==> config.mk <==
export PLATFORM = asap7
export DESIGN_NAME = divisor_frecuencia_prog_flat
export DESIGN_NICKNAME = d
export VERILOG_FILES = /design/src/rtl/divisor_pkg.sv /design/src/rtl/divisor_frecuencia_prog_if.sv /design/src/rtl/divisor_canal.sv /design/src/rtl/divisor_frecuencia_prog.sv /design/src/flat_wrapper.sv
export SDC_FILE = /design/constraint.sdc
export NUM_CORES = 1
export LEC_CHECK = 0
export BUFFER_PORTS_ARGS = -buffer_cell BUFx2_ASAP7_75t_R
export CORE_MARGIN = 1
export CORE_UTILIZATION = 45
export CORNER = TC
export DETAILED_ROUTE_END_ITERATION = 6
export PLACE_DENSITY = 0.71
export SYNTH_ARGS = -nofsm -noshare
export SYNTH_HDL_FRONTEND = slang
export SYNTH_SLANG_ARGS = --single-unit
==> constraint.sdc <==
# times in ps, capacitances in fF
create_clock -name clk -period 1370 [get_ports clk]
set_clock_uncertainty 20 [all_clocks]
set_input_delay 68.5 -clock clk [delete_from_list [all_inputs] [get_ports clk]]
set_output_delay 68.5 -clock clk [all_outputs]
set_load 5 [all_outputs]
==> src/rtl/divisor_pkg.sv <==
// Shared constants and helpers for the programmable multi-channel divider.
package divisor_pkg;

    typedef enum logic {
        MODO_CUADRADA = 1'b0,
        MODO_PULSO    = 1'b1
    } modo_t;

    localparam int unsigned DIV_MIN = 2;

    function automatic int unsigned clamp_div(input int unsigned n);
        return (n < DIV_MIN) ? DIV_MIN : n;
    endfunction

endpackage

==> src/rtl/divisor_frecuencia_prog_if.sv <==
// Control/status bundle of the programmable divider: load port, global controls, per-channel outputs.
interface divisor_frecuencia_prog_if #(
    parameter int unsigned WIDTH  = 16,
    parameter int unsigned NUM_CH = 2
);
    localparam int unsigned CH_W = (NUM_CH > 1) ? $clog2(NUM_CH) : 1;

    logic              en;
    logic              sync;
    logic              load;
    logic [CH_W-1:0]   ch_sel;
    logic [WIDTH-1:0]  div_in;
    logic              mode_in;
    logic              load_ack;
    logic              load_err;
    logic [NUM_CH-1:0] pend;
    logic [NUM_CH-1:0] salida;
    logic [NUM_CH-1:0] tick;

    modport master (
        output en, sync, load, ch_sel, div_in, mode_in,
        input  load_ack, load_err, pend, salida, tick
    );

    modport slave (
        input  en, sync, load, ch_sel, div_in, mode_in,
        output load_ack, load_err, pend, salida, tick
    );

endinterface

==> src/rtl/divisor_canal.sv <==
// One divider channel: period counter, active/shadow divisor and mode, registered output and tick.
module divisor_canal
    import divisor_pkg::*;
#(
    parameter int unsigned WIDTH     = 16,
    parameter int unsigned DIV_RESET = 64
) (
    input  logic             clk,
    input  logic             reset,
    input  logic             en,
    input  logic             sync,
    input  logic             wr,
    input  logic [WIDTH-1:0] wr_div,
    input  logic             wr_mode,
    output logic             salida,
    output logic             tick,
    output logic             pend
);

    localparam logic [WIDTH-1:0] DIV_RST = WIDTH'(clamp_div(DIV_RESET));
    localparam logic [WIDTH-1:0] DIV_LO  = WIDTH'(DIV_MIN);

    logic [WIDTH-1:0] cnt_q, cnt_d;
    logic [WIDTH-1:0] div_q, div_d;
    logic [WIDTH-1:0] sh_q, sh_d;
    modo_t            mode_q, mode_d;
    modo_t            shm_q, shm_d;
    logic             pend_q, pend_d;
    logic             sal_q, sal_d;

    logic [WIDTH-1:0] last;
    logic [WIDTH-1:0] thr;
    logic             wrap;

    assign last = div_q - WIDTH'(1);
    assign thr  = div_q - (div_q >> 1);
    assign wrap = en && (cnt_q == last);

    always_comb begin
        cnt_d  = cnt_q;
        div_d  = div_q;
        sh_d   = sh_q;
        mode_d = mode_q;
        shm_d  = shm_q;
        pend_d = pend_q;
        sal_d  = sal_q;

        if (sync) begin
            cnt_d = '0;
            sal_d = 1'b0;
            if (pend_q) begin
                div_d = sh_q;
                mode_d = shm_q;
            end
            pend_d = 1'b0;
        end else if (en) begin
            if (wrap) begin
                cnt_d = '0;
                if (pend_q) begin
                    div_d = sh_q;
                    mode_d = shm_q;
                end
                pend_d = 1'b0;
            end else begin
                cnt_d = cnt_q + WIDTH'(1);
            end
            // Old N/mode suffice: at a wrap the new count is 0, which is low for any N>=2.
            if (mode_q == MODO_PULSO) begin
                sal_d = (cnt_d == last);
            end else begin
                sal_d = (cnt_d >= thr);
            end
        end

        // Load capture after wrap/sync so a same-edge write waits for the next boundary.
        if (wr) begin
            sh_d   = (wr_div < DIV_LO) ? DIV_LO : wr_div;
            shm_d  = modo_t'(wr_mode);
            pend_d = 1'b1;
        end
    end

    always_ff @(posedge clk) begin
        if (reset) begin
            cnt_q  <= '0;
            div_q  <= DIV_RST;
            sh_q   <= DIV_RST;
            mode_q <= MODO_CUADRADA;
            shm_q  <= MODO_CUADRADA;
            pend_q <= 1'b0;
            sal_q  <= 1'b0;
        end else begin
            cnt_q  <= cnt_d;
            div_q  <= div_d;
            sh_q   <= sh_d;
            mode_q <= mode_d;
            shm_q  <= shm_d;
            pend_q <= pend_d;
            sal_q  <= sal_d;
        end
    end

    assign tick   = wrap;
    assign salida = sal_q;
    assign pend   = pend_q;

endmodule

==> src/rtl/divisor_frecuencia_prog.sv <==
// Multi-channel programmable divider top: channel select decode, load handshake, channel array.
module divisor_frecuencia_prog
    import divisor_pkg::*;
#(
    parameter int unsigned WIDTH     = 16,
    parameter int unsigned NUM_CH    = 2,
    parameter int unsigned DIV_RESET = 64
) (
    input logic                      clk,
    input logic                      reset,
    divisor_frecuencia_prog_if.slave dif
);

    logic              sel_ok;
    logic              ack_q, ack_d;
    logic              err_q, err_d;
    logic [NUM_CH-1:0] wr;
    logic [NUM_CH-1:0] sal;
    logic [NUM_CH-1:0] tck;
    logic [NUM_CH-1:0] pnd;

    assign sel_ok = (32'(dif.ch_sel) < NUM_CH);

    always_comb begin
        ack_d = dif.load && sel_ok;
        err_d = dif.load && !sel_ok;
        wr    = '0;
        for (int unsigned i = 0; i < NUM_CH; i++) begin
            wr[i] = dif.load && (32'(dif.ch_sel) == i);
        end
    end

    always_ff @(posedge clk) begin
        if (reset) begin
            ack_q <= 1'b0;
            err_q <= 1'b0;
        end else begin
            ack_q <= ack_d;
            err_q <= err_d;
        end
    end

    for (genvar g = 0; g < NUM_CH; g++) begin : g_canal
        divisor_canal #(
            .WIDTH     (WIDTH),
            .DIV_RESET (DIV_RESET)
        ) u_canal (
            .clk     (clk),
            .reset   (reset),
            .en      (dif.en),
            .sync    (dif.sync),
            .wr      (wr[g]),
            .wr_div  (dif.div_in),
            .wr_mode (dif.mode_in),
            .salida  (sal[g]),
            .tick    (tck[g]),
            .pend    (pnd[g])
        );
    end

    assign dif.load_ack = ack_q;
    assign dif.load_err = err_q;
    assign dif.salida   = sal;
    assign dif.tick     = tck;
    assign dif.pend     = pnd;

endmodule
==> src/flat_wrapper.sv <==
// flat-port wrapper written by rule: the top's interface ports become plain ports
module divisor_frecuencia_prog_flat import divisor_pkg::*;
#(
    parameter int unsigned WIDTH     = 16,
    parameter int unsigned NUM_CH    = 2,
    parameter int unsigned DIV_RESET = 64
)
  (clk, reset, dif_en, dif_sync, dif_load, dif_ch_sel, dif_div_in, dif_mode_in, dif_load_ack, dif_load_err, dif_pend, dif_salida, dif_tick);
  divisor_frecuencia_prog_if #(.WIDTH(WIDTH), .NUM_CH(NUM_CH)) dif_i ();
  input logic clk;
  input logic reset;
  input wire logic [$bits(dif_i.en)-1:0] dif_en;
  input wire logic [$bits(dif_i.sync)-1:0] dif_sync;
  input wire logic [$bits(dif_i.load)-1:0] dif_load;
  input wire logic [$bits(dif_i.ch_sel)-1:0] dif_ch_sel;
  input wire logic [$bits(dif_i.div_in)-1:0] dif_div_in;
  input wire logic [$bits(dif_i.mode_in)-1:0] dif_mode_in;
  output wire logic [$bits(dif_i.load_ack)-1:0] dif_load_ack;
  output wire logic [$bits(dif_i.load_err)-1:0] dif_load_err;
  output wire logic [$bits(dif_i.pend)-1:0] dif_pend;
  output wire logic [$bits(dif_i.salida)-1:0] dif_salida;
  output wire logic [$bits(dif_i.tick)-1:0] dif_tick;
  assign dif_i.en = dif_en;
  assign dif_i.sync = dif_sync;
  assign dif_i.load = dif_load;
  assign dif_i.ch_sel = dif_ch_sel;
  assign dif_i.div_in = dif_div_in;
  assign dif_i.mode_in = dif_mode_in;
  assign dif_load_ack = dif_i.load_ack;
  assign dif_load_err = dif_i.load_err;
  assign dif_pend = dif_i.pend;
  assign dif_salida = dif_i.salida;
  assign dif_tick = dif_i.tick;
  divisor_frecuencia_prog #(.WIDTH(WIDTH), .NUM_CH(NUM_CH), .DIV_RESET(DIV_RESET)) u_core (.clk(clk), .reset(reset), .dif(dif_i));
endmodule
# Word-level counts from Yosys, hierarchy flattened
# Index checks and enable logic that the tools add are counted.
[classes] n_addsub=6 magnitude_cmp=3 n_eq_ne=4 mux=33 bitwise_logic=1 reduce_logical=16
[ops] operator="$mux W16" n=15
[ops] operator="$eq A16 B16 Y1" n=4
[ops] operator="$add A16 B1 Y16 const B" n=2
[ops] operator="$ge A16 B16 Y1" n=2
[ops] operator="$sub A16 B1 Y16 const B" n=2
[ops] operator="$sub A16 B15 Y16" n=2
[ops] operator="$mux W1" n=18
[ops] operator="$lt A16 B2 Y1 const B" n=1
[ops] operator="$reduce_bool A3 Y1" n=4
[ops] operator="$reduce_and A2 Y1" n=4
[ops] operator="$reduce_bool A2 Y1" n=3
[ops] operator="$logic_and A1 B1 Y1" n=4
[ops] operator="$reduce_or A2 Y1" n=1
[ops] operator="$not A1 Y1" n=1
[word_totals] regBits=105 in_bits=23 output_inout_bits=8

# Longest topological paths before layout
# Gate-level depths: netlist (run 1).
[depth] word_depth=8 ltp_mapped=15 depth_no_buf=11

# Hierarchy
# A second synthesis (run 1) with hierarchy kept.
[unflattened] cells_unflattened=1219 hier_area_um2=147.389
[by_module_without_submodules] mod="divisor_canal" instances=2 cells_per_inst=605 area_per_inst_um2=73.235
[by_module_without_submodules] mod="divisor_frecuencia_prog" instances=1 cells_per_inst=9 area_per_inst_um2=0.919

# Worst setup path before layout (run 1)
# OpenSTA, ideal clock, no wires.
[synth_timing] kind="reg2reg" from="reg u_core.g_canal[1].u_canal.div_q[3]" to="reg u_core.g_canal[1].u_canal.sal_q" arrival_time_ps=508.4 setup_slack_ps=821.9 path_stages_with_launch=15 cell_sequence="DFFHQNx1 -> BUFx6f -> AND5x2 -> BUFx6f -> AND2x2 -> XNOR2x2 -> XOR2x2 -> AND5x1 -> AND3x1 -> BUFx3 -> NOR2x1 -> XNOR2x2 -> AND4x1 -> AND5x1 -> OA31x2"
[synth_via] elab_chain_len=8 elab_cells_between_ends=10
[synth_lines] element="start: declaration" line="divisor_canal.sv:24" text="logic [WIDTH-1:0] div_q, div_d;"
[synth_lines] element="start signal: assignment" line="divisor_canal.sv:94" text="div_q <= div_d;"
[synth_lines] element="$sub A16 B1 Y16" line="divisor_canal.sv:35" text="assign last = div_q - WIDTH'(1);"
[synth_lines] element="$eq A16 B16 Y1" line="divisor_canal.sv:37" text="assign wrap = en && (cnt_q == last);"
[synth_lines] element="$logic_and A1 B1 Y1" line="divisor_canal.sv:37"
[synth_lines] element="$mux W16" line="divisor_canal.sv:57" text="if (wrap) begin"
[synth_lines] element="$mux W16" line="divisor_canal.sv:56" text="end else if (en) begin"
[synth_lines] element="$mux W16" line="divisor_canal.sv:48" text="if (sync) begin"
[synth_lines] element="$ge A16 B16 Y1 or $eq A16 B16 Y1 (tied branches)" line="divisor_canal.sv:71, divisor_canal.sv:69"
[synth_lines] element="$mux W1 *" line="divisor_canal.sv:68" text="if (mode_q == MODO_PULSO) begin"
[synth_lines] element="end signal: assignment" line="divisor_canal.sv:99" text="sal_q <= sal_d;"
[synth_lines] element="end: declaration" line="divisor_canal.sv:29" text="logic sal_q, sal_d;"
# Every way passes the cells marked *; elsewhere a longest branch is shown, timed or not. The select of a mux whose other input is x is not followed.
# A chain may end at the register's enable or synchronous reset.

# Worst setup path after layout (run 1)
[layout_timing] from="reg u_core.g_canal[1].u_canal.div_q[1]" to="out dif_tick[1]"
[layout_via] elab_chain_len=3
[layout_lines] element="$sub A16 B1 Y16" line="divisor_canal.sv:35"
[layout_lines] element="$eq A16 B16 Y1" line="divisor_canal.sv:37"
[layout_lines] element="$logic_and A1 B1 Y1" line="divisor_canal.sv:37"
[layout_lines] element="end: declaration" line="flat_wrapper.sv:22" text="output wire logic [$bits(dif_i.tick)-1:0] dif_tick;"
# Every way passes these cells.

==> results of run 1 <==
## layer usage
metal	up-vias	track usage, %	share of wire (%)
M1	4561	-	-
M2	6556	23.6	41
M3	779	17.7	47
M4	54	2.58	11
M5	2	1.31	1.4
M6	0	0	0.029
M7	-	0	0
## synth_stat cells (17+ instances only)
| cell type | instances | share of area [%] |
|---|---|---|
| INVx1_ASAP7_75t_R | 96 | 2.7 |
| OR4x1_ASAP7_75t_R | 31 | 2.0 |
| OAI21x1_ASAP7_75t_R | 26 | 1.9 |
| AOI21x1_ASAP7_75t_R | 17 | 1.3 |
| OR3x1_ASAP7_75t_R | 63 | 3.5 |
| AND3x1_ASAP7_75t_R | 60 | 3.4 |
| AO21x1_ASAP7_75t_R | 87 | 4.9 |
| OR2x2_ASAP7_75t_R | 37 | 2.1 |
| NOR2x1_ASAP7_75t_R | 61 | 3.4 |
| NAND2x1_ASAP7_75t_R | 130 | 7.3 |
| OA21x2_ASAP7_75t_R | 53 | 3.5 |
| AND4x1_ASAP7_75t_R | 33 | 2.2 |
| OA211x2_ASAP7_75t_R | 105 | 7.8 |
| BUFx2_ASAP7_75t_R | 106 | 4.9 |
| DFFHQNx1_ASAP7_75t_R | 105 | 20 |
| AND2x2_ASAP7_75t_R | 55 | 3.1 |
| OR5x1_ASAP7_75t_R | 21 | 1.6 |
| XNOR2x2_ASAP7_75t_R | 103 | 11 |
| XOR2x2_ASAP7_75t_R | 23 | 2.4 |
## worst max-delay path, cell delays in order (launching register included)
cell,delay [ps]
DFFHQNx1_ASAP7_75t_R,97
AND5x2_ASAP7_75t_R,78
AND3x1_ASAP7_75t_R,53
XNOR2x2_ASAP7_75t_R,41
AO221x1_ASAP7_75t_R,38
OR3x1_ASAP7_75t_R,35
OR5x1_ASAP7_75t_R,126
INVx3_ASAP7_75t_R,29
BUFx2_ASAP7_75t_R,35
## cells in the final DEF, fill, tap and decap left out, types with 6 or more instances in the layout
cell / netlist / layout
AND4x1_ASAP7_75t_R: 33 / 33
AO32x1_ASAP7_75t_R: 8 / 8
AND5x1_ASAP7_75t_R: 14 / 14
OA31x2_ASAP7_75t_R: 6 / 6
OAI21x1_ASAP7_75t_R: 26 / 26
NOR3x1_ASAP7_75t_R: 12 / 12
XNOR2x2_ASAP7_75t_R: 103 / 103
INVx1_ASAP7_75t_R: 96 / 96
AND2x2_ASAP7_75t_R: 55 / 55
BUFx4_ASAP7_75t_R: 0 / 9
OA211x2_ASAP7_75t_R: 105 / 105
AOI221x1_ASAP7_75t_R: 6 / 6
AO21x1_ASAP7_75t_R: 87 / 87
NAND2x1_ASAP7_75t_R: 130 / 130
NOR2x1_ASAP7_75t_R: 61 / 61
OA21x2_ASAP7_75t_R: 53 / 53
XOR2x2_ASAP7_75t_R: 23 / 23
AOI21x1_ASAP7_75t_R: 17 / 17
AND3x1_ASAP7_75t_R: 60 / 60
DFFHQNx1_ASAP7_75t_R: 105 / 105
OR3x1_ASAP7_75t_R: 63 / 63
OR2x2_ASAP7_75t_R: 37 / 37
OR4x1_ASAP7_75t_R: 31 / 31
NAND3x1_ASAP7_75t_R: 7 / 7
MAJx2_ASAP7_75t_R: 8 / 8
BUFx2_ASAP7_75t_R: 106 / 31
AOI211x1_ASAP7_75t_R: 7 / 7
AO221x1_ASAP7_75t_R: 8 / 8
OR5x1_ASAP7_75t_R: 21 / 21
## layout make-up
cell class                      instances  area share, %
Inverter                               97           2.75
Tap cell                              136           2.55
Timing Repair Buffer                   33           1.58
Multi-Input combinational cell       1009           72.0
Tie cell                                1         0.0282
Clock buffer                           13           1.07
Sequential cell                       105           19.7
Clock inverter                          3          0.347
## flip-flops by register name, indices dropped and copies added (netlist names)
register                       flops
u_core.g_canal.u_canal.sh_q       32
u_core.g_canal.u_canal.salida      2
u_core.dif.load_ack                1
u_core.g_canal.u_canal.div_q      32
u_core.g_canal.u_canal.mode_q      2
u_core.g_canal.u_canal.cnt_q      32
u_core.g_canal.u_canal.pend        2
u_core.g_canal.u_canal.shm_q       2
## power by group
part / total, W / internal [W] / switching [W]
Sequential: 0.000102 / 0.0000949 / 0.00000689
Combinational: 0.0000644 / 0.0000324 / 0.0000319
Clock: 0.0000577 / 0.0000241 / 0.0000336
## through the flow
stage | cell area [sq um] | total power, W | worst slack, ps
CTS | 155 | 0.000223 | 674
floorplan | 157 | 0.000164 | 822
finish | 155 | 0.000224 | 666
global placement | 153 | 0.000169 | 627
global route | 155 | 0.000229 | 649
detailed placement | 153 | 0.000169 | 616
## worst paths after layout
kind,end,slack (ps),cells after the start
worst max-delay path,dif_tick[1],666,8
worst min-delay path,u_core.g_canal[1].u_canal.sh_q[2]$_SDFFE_PP0P_,11,2
worst max register to register,u_core.g_canal[1].u_canal.salida$_SDFFE_PP0P_,673,11
worst min register to register,u_core.g_canal[1].u_canal.sh_q[6]$_SDFFE_PP1P_,51,2
## cell families (layout without fill, tap and decap cells)
logic type / Yosys count / in the layout / share of synthesized area (%)
AO/OA/AOI/OAI: 345 / 345 / 25.6
XOR/XNOR: 126 / 126 / 12.9
adder cells (fa/ha/maj): 8 / 8 / 0.670
buffers and inverters: 219 / 146 / 9.06
flip-flops: 105 / 105 / 19.6
other: 1 / 1 / 0.0279
AND/OR/NAND/NOR: 530 / 530 / 32.2
==> PnR_summary.wiki, run 1 <==
{| class="wikitable"
! Metric !! Value
|-
| Run status || finished clean
|-
| Power per cell area || 1440 mW/mm^2
|-
| Type of the most critical hold path || input port to flop
|-
| Antenna fix cells || 0
|-
| Length of routed wiring on M2 || 1.38 mm
|-
| Cell count after placement || 1,380
|-
| Vias || 12,000
|-
| IR Drop Worst-Case VDD || 735 uV
|-
| Setup repair after global routing missed its margin || no
|-
| Remaining DRCs || 0
|-
| CTS hold repair buffers || 1
|-
| Net count of the mapped netlist || 1,357
|-
| # port buffers || 29
|-
| M4 WL || 379 um
|-
| Number of flip-flops and latches in the synthesized netlist || 105
|-
| Number of global-route vias before repair || 10,200
|-
| Resized Gates After CTS || 0
|-
| Detailed Routing Iterations Pass 1 || 4
|-
| Final nets || 1,279
|-
| Relative slew margins || 29.7%
|-
| CTS tree || built
|-
| Startpoint of the worst register-to-register path || u_core.g_canal[1].u_canal.div_q[1]$_SDFFE_PP0P_
|-
| Area of the core || 341 sq um
|-
| # setup viols final || 0
|-
| Critical path data required time || 1282 ps
|-
| Final core utilization || 45.5%
|-
| First-pass GRT wire length || 5.23 mm
|-
| Hpwl dp || 2.58 mm
|-
| Register area || 30.6 sq um
|-
| Critical Path Fanout Max || 27
|-
| Routed Antenna Nets || 0
|-
| Minimum clock period || 704 ps
|-
| Clock sink count || 105
|-
| Clock Tree Buf Depth || 2
|-
| Fill cell count || 1,727
|-
| Cell chosen for the clock root || BUFx4_ASAP7_75t_R
|-
| Kind of critical path || flop to output port
|-
| Yosys Warn Count || 1
|-
| Worst-skew pair later-pin latency || 73 ps
|-
| Signed area change from the synthesized netlist to the final layout || -0.829%
|-
| Boundary pin count || 31
|-
| Startpoint class of the critical path || flop
|-
| Final critical-path share of the clock period || 51.4%
|-
| H-tree depth || 3
|-
| Number of buffers created by CTS || 9
|-
| Final-report hold violation count || 0
|-
| CP Launch Point || u_core.g_canal[1].u_canal.div_q[1]$_SDFFE_PP0P_
|-
| CP endpoint kind || output port
|-
| Yosys cell types || 47
|-
| Hold path start || dif_div_in[2]
|-
| WP data arrival || 615 ps
|-
| Wire length per cell after detailed routing || 2.44 um
|-
| Area used by multi-input combinational logic || 112 sq um
|-
| Final cell count without fillers || 1,397
|-
| Iteration-0 DRC count of the detailed router || 331
|-
| Clk slew on worst S/H paths || 34 ps
|-
| Synthesized area || 157 sq um
|-
| Cells after synthesis || 1,334
|-
| Post-CTS Setup Bufs || 0
|-
| Global router's overall resource usage || 9.29%
|-
| Final GP Congestion || 0.614
|-
| Synth Flop Type || DFFHQNx1_ASAP7_75t_R
|-
| Aggregate global routing overflow || 0
|-
| Die Ht || 20.7 um
|-
| M3 Routed Length || 1.60 mm
|-
| Sequential area share after synthesis || 19.6%
|-
| Average vias per placed instance || 8.56
|-
| Share of layout cells above drive strength 1 || 36.5%
|-
| Final count of pins violating max slew || 0
|-
| Total Routed Length || 3.41 mm
|-
| Largest net degree at the start of global routing || 41
|-
| Die Area || 427 sq um
|-
| Slew of the pin with the lowest slew margin || 225 ps
|-
| Avg Inst Size Synth || 0.117 sq um
|-
| Floorplan die width || 20.7 um
|-
| Sum Neg Setup Slack || 0 ps
|-
| MaxCap Viol Count || 0
|-
| Share of synthesized registers carrying an async set or reset || 0%
|-
| Static Leak || 151 nW
|-
| Effective utilization at floorplan || 45.9%
|-
| Placement Rows || 68
|-
| FMAX || 1.42 GHz
|-
| Worst hold slack || 11.0 ps
|}
Power figures use the tool's default switching activity.
==> run 2: changes to the inputs <==
- clock period: 1370 -> 670 ps (I/O delays scaled with it)
==> run 2 against run 1 <==
  * Design area is 3.5% higher
  * Sequential power is 100% higher
  * Wire length is 3.8% higher
  * Sequential cell count stayed put
  * Sequential share of layout area is 0.67 points lower
==> PnR_summary.wiki, run 2 (synthesis results as in run 1) <==
{| class="wikitable"
! Metric !! Value
|-
| Final nets || 1,346 (+5.2%)
|-
| Worst-skew pair later-pin latency || 72 ps (about the same)
|-
| Share of power burned in the clock network || 26.3% (+0.5 points)
|-
| Final-report hold violation count || 0 (unchanged)
|-
| Share of layout cells above drive strength 1 || 39.7% (+3.2 points)
|-
| # setup viols final || 0 (unchanged)
|-
| Setup repair after global routing missed its margin || no
|-
| First-pass GRT wire length || 5.42 mm (+3.7%)
|-
| Floorplan die width || 20.7 um (unchanged)
|-
| Total Routed Length || 3.54 mm (+3.8%)
|-
| Critical Path Fanout Max || 19 (-30%)
|-
| M4 WL || 410 um (+8.2%)
|-
| Area of the core || 341 sq um (unchanged)
|-
| Power per cell area || 2920 mW/mm^2 (+100%)
|-
| Wire length per cell after detailed routing || 2.42 um (-0.91%)
|-
| Slew of the pin with the lowest slew margin || 236 ps (+10.8 ps)
|-
| CP endpoint kind || flop
|-
| # port buffers || 29 (unchanged)
|-
| Most common library cell in the layout ignoring fill and taps || NAND2x1_ASAP7_75t_R
|-
| Clk slew on worst S/H paths || 33 ps (about the same)
|-
| Aggregate global routing overflow || 0 (unchanged)
|-
| Die Area || 427 sq um (unchanged)
|-
| Type of the most critical hold path || input port to flop
|-
| WP data arrival || 657 ps (+42 ps)
|-
| Relative slew margins || 26.3% (-3.4 points)
|-
| Global router's overall resource usage || 9.75% (+0.46 points)
|-
| Largest net degree at the start of global routing || 54 (+32%)
|-
| Average vias per placed instance || 8.38 (-2.0%)
|-
| Worst hold slack || 2.36 ps (-8.68 ps)
|-
| Final count of pins violating max slew || 0 (unchanged)
|-
| Effective utilization at floorplan || 45.9% (unchanged)
|-
| Kind of critical path || flop to flop
|-
| FMAX || 1.62 GHz
|-
| Net switching power figure || 0.000153 W (+110%)
|-
| Post-DP Area || 156 sq um (+1.7%)
|-
| Iteration-0 DRC count of the detailed router || 316 (-4.5%)
|-
| Leading cell types in the layout, fill and taps excluded || NAND2x1_ASAP7_75t_R (130), OA211x2_ASAP7_75t_R (105), DFFHQNx1_ASAP7_75t_R (105), XNOR2x2_ASAP7_75t_R (103), INVx1_ASAP7_75t_R (96)
|-
| Worst Slack Setup Final || 53.8 ps (-612 ps)
|-
| Number of buffers created by CTS || 9 (unchanged)
|-
| Post-Place Setup Slack || 57.5 ps (-558 ps)
|-
| MaxCap Viol Count || 0 (unchanged)
|-
| IR Drop Worst-Case VDD || 1870 uV (+150%)
|-
| Static Leak || 159 nW (+5.4%)
|-
| Detailed Routing Iterations Pass 1 || 4 (unchanged)
|-
| Clock sink count || 105 (unchanged)
|-
| Critical path data required time || 711 ps (-570 ps)
|-
| Antenna fix cells || 0 (unchanged)
|-
| Final GP Congestion || 0.614 (about the same)
|-
| Number of global-route vias before repair || 10,500 (+3.1%)
|-
| Cell count after placement || 1,409 (+2.1%)
|-
| Vias || 12,300 (+2.7%)
|-
| Int Power || 0.000316 W (+110%)
|-
| Remaining DRCs || 0 (unchanged)
|-
| Global-route track usage on M2 || 24.5% (+0.91 points)
|-
| Signed area change from the synthesized netlist to the final layout || 2.64%
|-
| Length of routed wiring on M2 || 1.40 mm (+1.4%)
|-
| M3 Track Usage GR || 18.6% (+0.93 points)
|-
| GR Layer Usage M4 || 2.18% (-0.40 points)
|-
| Clock Tree Buf Depth || 2 (unchanged)
|-
| H-tree depth || 3 (unchanged)
|-
| Top Registers || u_core.g_canal.u_canal.cnt_q: 32 flops, u_core.g_canal.u_canal.div_q: 32 flops, u_core.g_canal.u_canal.sh_q: 32 flops
|-
| Die Ht || 20.7 um (unchanged)
|-
| Routed Antenna Nets || 0 (unchanged)
|-
| Fill cell count || 1,709 (-1.0%)
|-
| Post-layout instance area || 161 sq um (+3.5%)
|-
| Power share of the combinational group || 30.2% (+1.4 points)
|-
| Minimum clock period || 616 ps
|-
| Share of power burned in registers || 43.5% (-2.0 points)
|-
| Boundary pin count || 31 (unchanged)
|-
| Hpwl dp || 2.63 mm (+2.2%)
|-
| Startpoint class of the critical path || flop
|-
| Final cell count without fillers || 1,464 (+4.8%)
|-
| Switching power share of the total || 32.5% (+0.21 points)
|-
| Run status || finished clean
|-
| CTS tree || built
|-
| M3 Routed Length || 1.65 mm (+3.2%)
|-
| Final critical-path share of the clock period || 92.0%
|-
| Global routing's busiest layer || M2
|-
| Cell chosen for the clock root || BUFx4_ASAP7_75t_R
|-
| Sum Neg Setup Slack || 0 ps (unchanged)
|-
| Placement Rows || 68 (unchanged)
|}
## run 2: cell count changes in the layout (fill, tap and decap cells not counted), sizes merged
cell and delta:
BUF +66, INV +1
## run 2: repair_timing
item                      CTS  global route
hold endpoints to repair   42             0
hold buffers               39             0
setup buffers               0             0
gates resized for setup     0             0
## run 2: layout make-up
type	instances	area (sq um)	area share, %
tie cells	1	0.0437	0.0272
inverters	97	4.27	2.66
multi-input cells	1009	112	69.5
well taps	136	3.97	2.47
flip-flops and latches	105	30.6	19.1
repair buffers	100	7.76	4.83
clock buffers	12	1.63	1.02
clock inverters	4	0.700	0.435
## run 2: critical path, stage by stage, from the launching register on
cell and delay [ps]:
DFFHQNx1_ASAP7_75t_R 85, AND5x2_ASAP7_75t_R 74, AND5x1_ASAP7_75t_R 50, XNOR2x2_ASAP7_75t_R 43, XNOR2x2_ASAP7_75t_R 34, NAND2x1_ASAP7_75t_R 70
OA31x2_ASAP7_75t_R 60, AND5x1_ASAP7_75t_R 43, AND5x2_ASAP7_75t_R 33, AND4x1_ASAP7_75t_R 36, OA22x2_ASAP7_75t_R 24, OA211x2_ASAP7_75t_R 26
## run 2: power groups by stage
stage               Combinational (W)  Sequential, W  Clock, W
finish                       0.000142       0.000204  0.000124
global route                 0.000147       0.000205  0.000130
CTS                          0.000140       0.000204  0.000125
detailed placement           0.000136       0.000212         0
global placement             0.000135       0.000212         0
floorplan                    0.000128       0.000207         0
## run 2: metrics by stage
| stage | power (W) | util [%] |
|---|---|---|
| after floorplan | 0.000335 | - |
| after global placement | 0.000348 | 45.6 |
| after detailed placement | 0.000348 | 45.6 |
| after CTS | 0.000469 | 47.1 |
| after global routing | 0.000482 | 47.1 |
| final | 0.000469 | 47.1 |
## run 2: worst paths after layout
kind	start	endpoint	slack, ps	cells after the start
setup / recovery	u_core.g_canal[0].u_canal.div_q[2]$_SDFFE_PP0P_	u_core.g_canal[0].u_canal.salida$_SDFFE_PP0P_	54	11
hold / removal	dif_div_in[6]	u_core.g_canal[1].u_canal.sh_q[6]$_SDFFE_PP1P_	2	4
setup reg to reg	u_core.g_canal[0].u_canal.div_q[2]$_SDFFE_PP0P_	u_core.g_canal[0].u_canal.salida$_SDFFE_PP0P_	54	11
hold reg to reg	u_core.g_canal[0].u_canal.sh_q[7]$_SDFFE_PP0P_	u_core.g_canal[0].u_canal.div_q[7]$_SDFFE_PP0P_	50	2
## run 2: routing by layer
metal / vias to the layer above / part of all wire [%]
M7: - / 0.31
M6: 6 / 0
M5: 5 / 1.8
M4: 50 / 12
M3: 831 / 47
M2: 6686 / 40
M1: 4695 / -
==> run 3: changes to the inputs <==
- REMOVE_ABC_BUFFERS: default -> 1
==> run 3 against run 2 <==
  * Register-to-register slack got worse by 13 ps
  * Die area is the same
  * Design area grew 0.74%
  * Maximum frequency shrank 2.1%
  * Global-route usage about the same
  * Hold slack improved by 1.6 ps
  * Via count down 0.81%
  * First-iteration DRC count increased by 9.8%
  * Worst setup slack worse by 13 ps
  * Critical path type unchanged
  * Critical endpoint unchanged
  * Largest power group unchanged
==> PnR_summary.wiki, run 3 (synthesis results as in run 1) <==
{| class="wikitable"
! Metric !! Value
|-
| Global router's overall resource usage || 9.72% (-0.028 points)
|-
| Sum Neg Setup Slack || 0 ps (unchanged)
|-
| Run status || finished clean
|-
| Detailed Routing Iterations Pass 1 || 4 (unchanged)
|-
| Minimum clock period || 629 ps (+13.1 ps)
|-
| Wire length per cell after detailed routing || 2.38 um (-1.6%)
|-
| Boundary pin count || 31 (unchanged)
|-
| Placement Rows || 68 (unchanged)
|-
| Floorplan die width || 20.7 um (unchanged)
|-
| First-pass GRT wire length || 5.44 mm (+0.37%)
|-
| Iteration-0 DRC count of the detailed router || 347 (+9.8%)
|-
| WP data arrival || 681 ps (+24 ps)
|-
| Remaining DRCs || 0 (unchanged)
|-
| Signed area change from the synthesized netlist to the final layout || 3.41%
|-
| Power per cell area || 2920 mW/mm^2 (about the same)
|-
| Kind of critical path || flop to flop
|-
| Final-report hold violation count || 0 (unchanged)
|-
| Total power consumption of the routed design || 0.000472 W (+0.65%)
|-
| Top Registers || u_core.g_canal.u_canal.cnt_q: 32 flops, u_core.g_canal.u_canal.div_q: 32 flops, u_core.g_canal.u_canal.sh_q: 32 flops
|-
| Hpwl dp || 2.63 mm (-0.30%)
|-
| Critical Path Fanout Max || 19 (unchanged)
|-
| Vias || 12,200 (-0.81%)
|-
| Final count of pins violating max slew || 0 (unchanged)
|-
| # port buffers || 29 (unchanged)
|-
| FMAX || 1.59 GHz (-2.1%)
|-
| Register-to-register setup slack || 41 ps (-13 ps)
|-
| Clock sink count || 105 (unchanged)
|-
| MaxCap Viol Count || 0 (unchanged)
|-
| # setup viols final || 0 (unchanged)
|-
| Post-CTS Setup Bufs || 0 (unchanged)
|-
| Startpoint class of the critical path || flop
|-
| Type of the most critical hold path || input port to flop
|-
| Clock Tree Buf Depth || 2 (unchanged)
|-
| Final GP Congestion || 0.605 (-1.5%)
|-
| Worst setup endpoint || u_core.g_canal[0].u_canal.salida$_SDFFE_PP0P_
|-
| IR Drop Worst-Case VDD || 1020 uV (-46%)
|-
| Effective utilization at floorplan || 45.9% (unchanged)
|-
| Reg2reg path depth || 12 (+1)
|-
| Final core utilization || 47.5% (+0.35 points)
|-
| Setup repair after global routing missed its margin || no
|-
| Slew of the pin with the lowest slew margin || 247 ps (+11.2 ps)
|-
| Leading cell types in the layout, fill and taps excluded || NAND2x1_ASAP7_75t_R (130), OA211x2_ASAP7_75t_R (105), DFFHQNx1_ASAP7_75t_R (105), XNOR2x2_ASAP7_75t_R (103), INVx1_ASAP7_75t_R (96)
|-
| Critical path data required time || 722 ps (+11 ps)
|-
| Final nets || 1,354 (+0.59%)
|-
| Worst-skew pair later-pin latency || 74 ps (+2 ps)
|-
| Worst Slack Setup Final || 40.7 ps (-13.1 ps)
|-
| Number of global-route vias before repair || 10,500 (-0.095%)
|-
| Startpoint of the worst register-to-register path || u_core.g_canal[0].u_canal.div_q[2]$_SDFFE_PP0P_
|-
| Most common library cell in the layout ignoring fill and taps || NAND2x1_ASAP7_75t_R
|-
| CP Launch Point || u_core.g_canal[0].u_canal.div_q[2]$_SDFFE_PP0P_
|-
| Area of the core || 341 sq um (unchanged)
|-
| Aggregate global routing overflow || 0 (unchanged)
|-
| Routed Antenna Nets || 0 (unchanged)
|-
| End of the worst register-to-register path || u_core.g_canal[0].u_canal.salida$_SDFFE_PP0P_
|-
| Relative slew margins || 22.8% (-3.5 points)
|-
| Post-Place Setup Slack || 51.3 ps (-6.22 ps)
|-
| Clk slew on worst S/H paths || 37 ps (+4 ps)
|-
| Largest net degree at the start of global routing || 43 (-20%)
|-
| Cell chosen for the clock root || BUFx4_ASAP7_75t_R
|-
| Average vias per placed instance || 8.27 (-1.4%)
|-
| Number of buffers created by CTS || 9 (unchanged)
|-
| Post-layout instance area || 162 sq um (+0.74%)
|-
| Final critical-path share of the clock period || 93.9% (+2.0 points)
|-
| Total Routed Length || 3.50 mm (-1.1%)
|-
| CTS tree || built
|-
| Static Leak || 160 nW (+0.77%)
|-
| Die Ht || 20.7 um (unchanged)
|-
| Antenna fix cells || 0 (unchanged)
|-
| Share of layout cells above drive strength 1 || 40.0% (+0.36 points)
|-
| Die Area || 427 sq um (unchanged)
|-
| H-tree depth || 3 (unchanged)
|-
| Post-DP Area || 156 sq um (+0.23%)
|-
| CP endpoint kind || flop
|}
run 3: routing by layer:
metal | track usage [%] | routed length (um)
M2 | 25.3 | 1440
M7 | 0 | 0
M5 | 1.32 | 33
M6 | 0 | 0
M3 | 19.0 | 1670
M4 | 1.44 | 357
run 3: metrics by stage:
step | instances | hold WS (ps)
4_1_cts | 1467 | 1.27
6_report | 1472 | 4.01
3_5_place_dp | 1411 | 42.3
5_1_grt | 1472 | 0.114
2_1_floorplan | 1212 | 8.21
3_3_place_gp | 1411 | 42.4
run 3: worst min-delay path by stage:
| stage | startpoint | end | slack, ps | cells after the start |
|---|---|---|---|---|
| 6_report | dif_div_in[2] | u_core.g_canal[0].u_canal.sh_q[2]$_SDFFE_PP0P_ | 4 | 4 |
| 3_3_place_gp | reset | u_core.g_canal[1].u_canal.pend$_SDFFE_PP0P_ | 42 | 2 |
| 5_1_grt | dif_div_in[2] | u_core.g_canal[0].u_canal.sh_q[2]$_SDFFE_PP0P_ | 0.1 | 4 |
| 4_1_cts | dif_div_in[1] | u_core.g_canal[0].u_canal.sh_q[1]$_SDFFE_PP0P_ | 1 | 5 |
| 2_1_floorplan | reset | u_core.g_canal[1].u_canal.pend$_SDFFE_PP0P_ | 8 | 1 |
| 3_5_place_dp | reset | u_core.g_canal[1].u_canal.pend$_SDFFE_PP0P_ | 42 | 2 |
run 3: what timing repair did:
item,4_1_cts,5_1_grt
gates resized for setup,0,0
setup endpoints to repair,0,0
hold buffers,40,5
hold endpoints to repair,42,9
run 3: where the power goes:
part	total (W)	internal (W)	switching [W]	leakage [nW]
registers	0.000204	0.000194	0.00000983	23.3
clock network	0.000126	0.0000483	0.0000773	2.74
logic	0.000143	0.0000718	0.0000712	134
run 3: worst max-delay path, cell delays in order, from the launching register on:
cell                  delay, ps
DFFHQNx1_ASAP7_75t_R         85
AND5x2_ASAP7_75t_R           73
AND4x1_ASAP7_75t_R           53
XNOR2x2_ASAP7_75t_R          43
OR5x1_ASAP7_75t_R            42
OR4x1_ASAP7_75t_R            91
BUFx3_ASAP7_75t_R            52
OA21x2_ASAP7_75t_R           28
OA211x2_ASAP7_75t_R          30
OR4x1_ASAP7_75t_R            33
AO21x1_ASAP7_75t_R           21
OA21x2_ASAP7_75t_R           18
OA211x2_ASAP7_75t_R          31
run 3: cell type report:
type	count	area, sq um
Sequential cell	105	30.6
Clock inverter	5	1.27
Clock buffer	11	1.47
Tap cell	136	3.97
Timing Repair Buffer	108	8.54
Inverter	97	4.27
Fill cell	1766	179
Multi-Input combinational cell	1009	112
Tie cell	1	0.0437
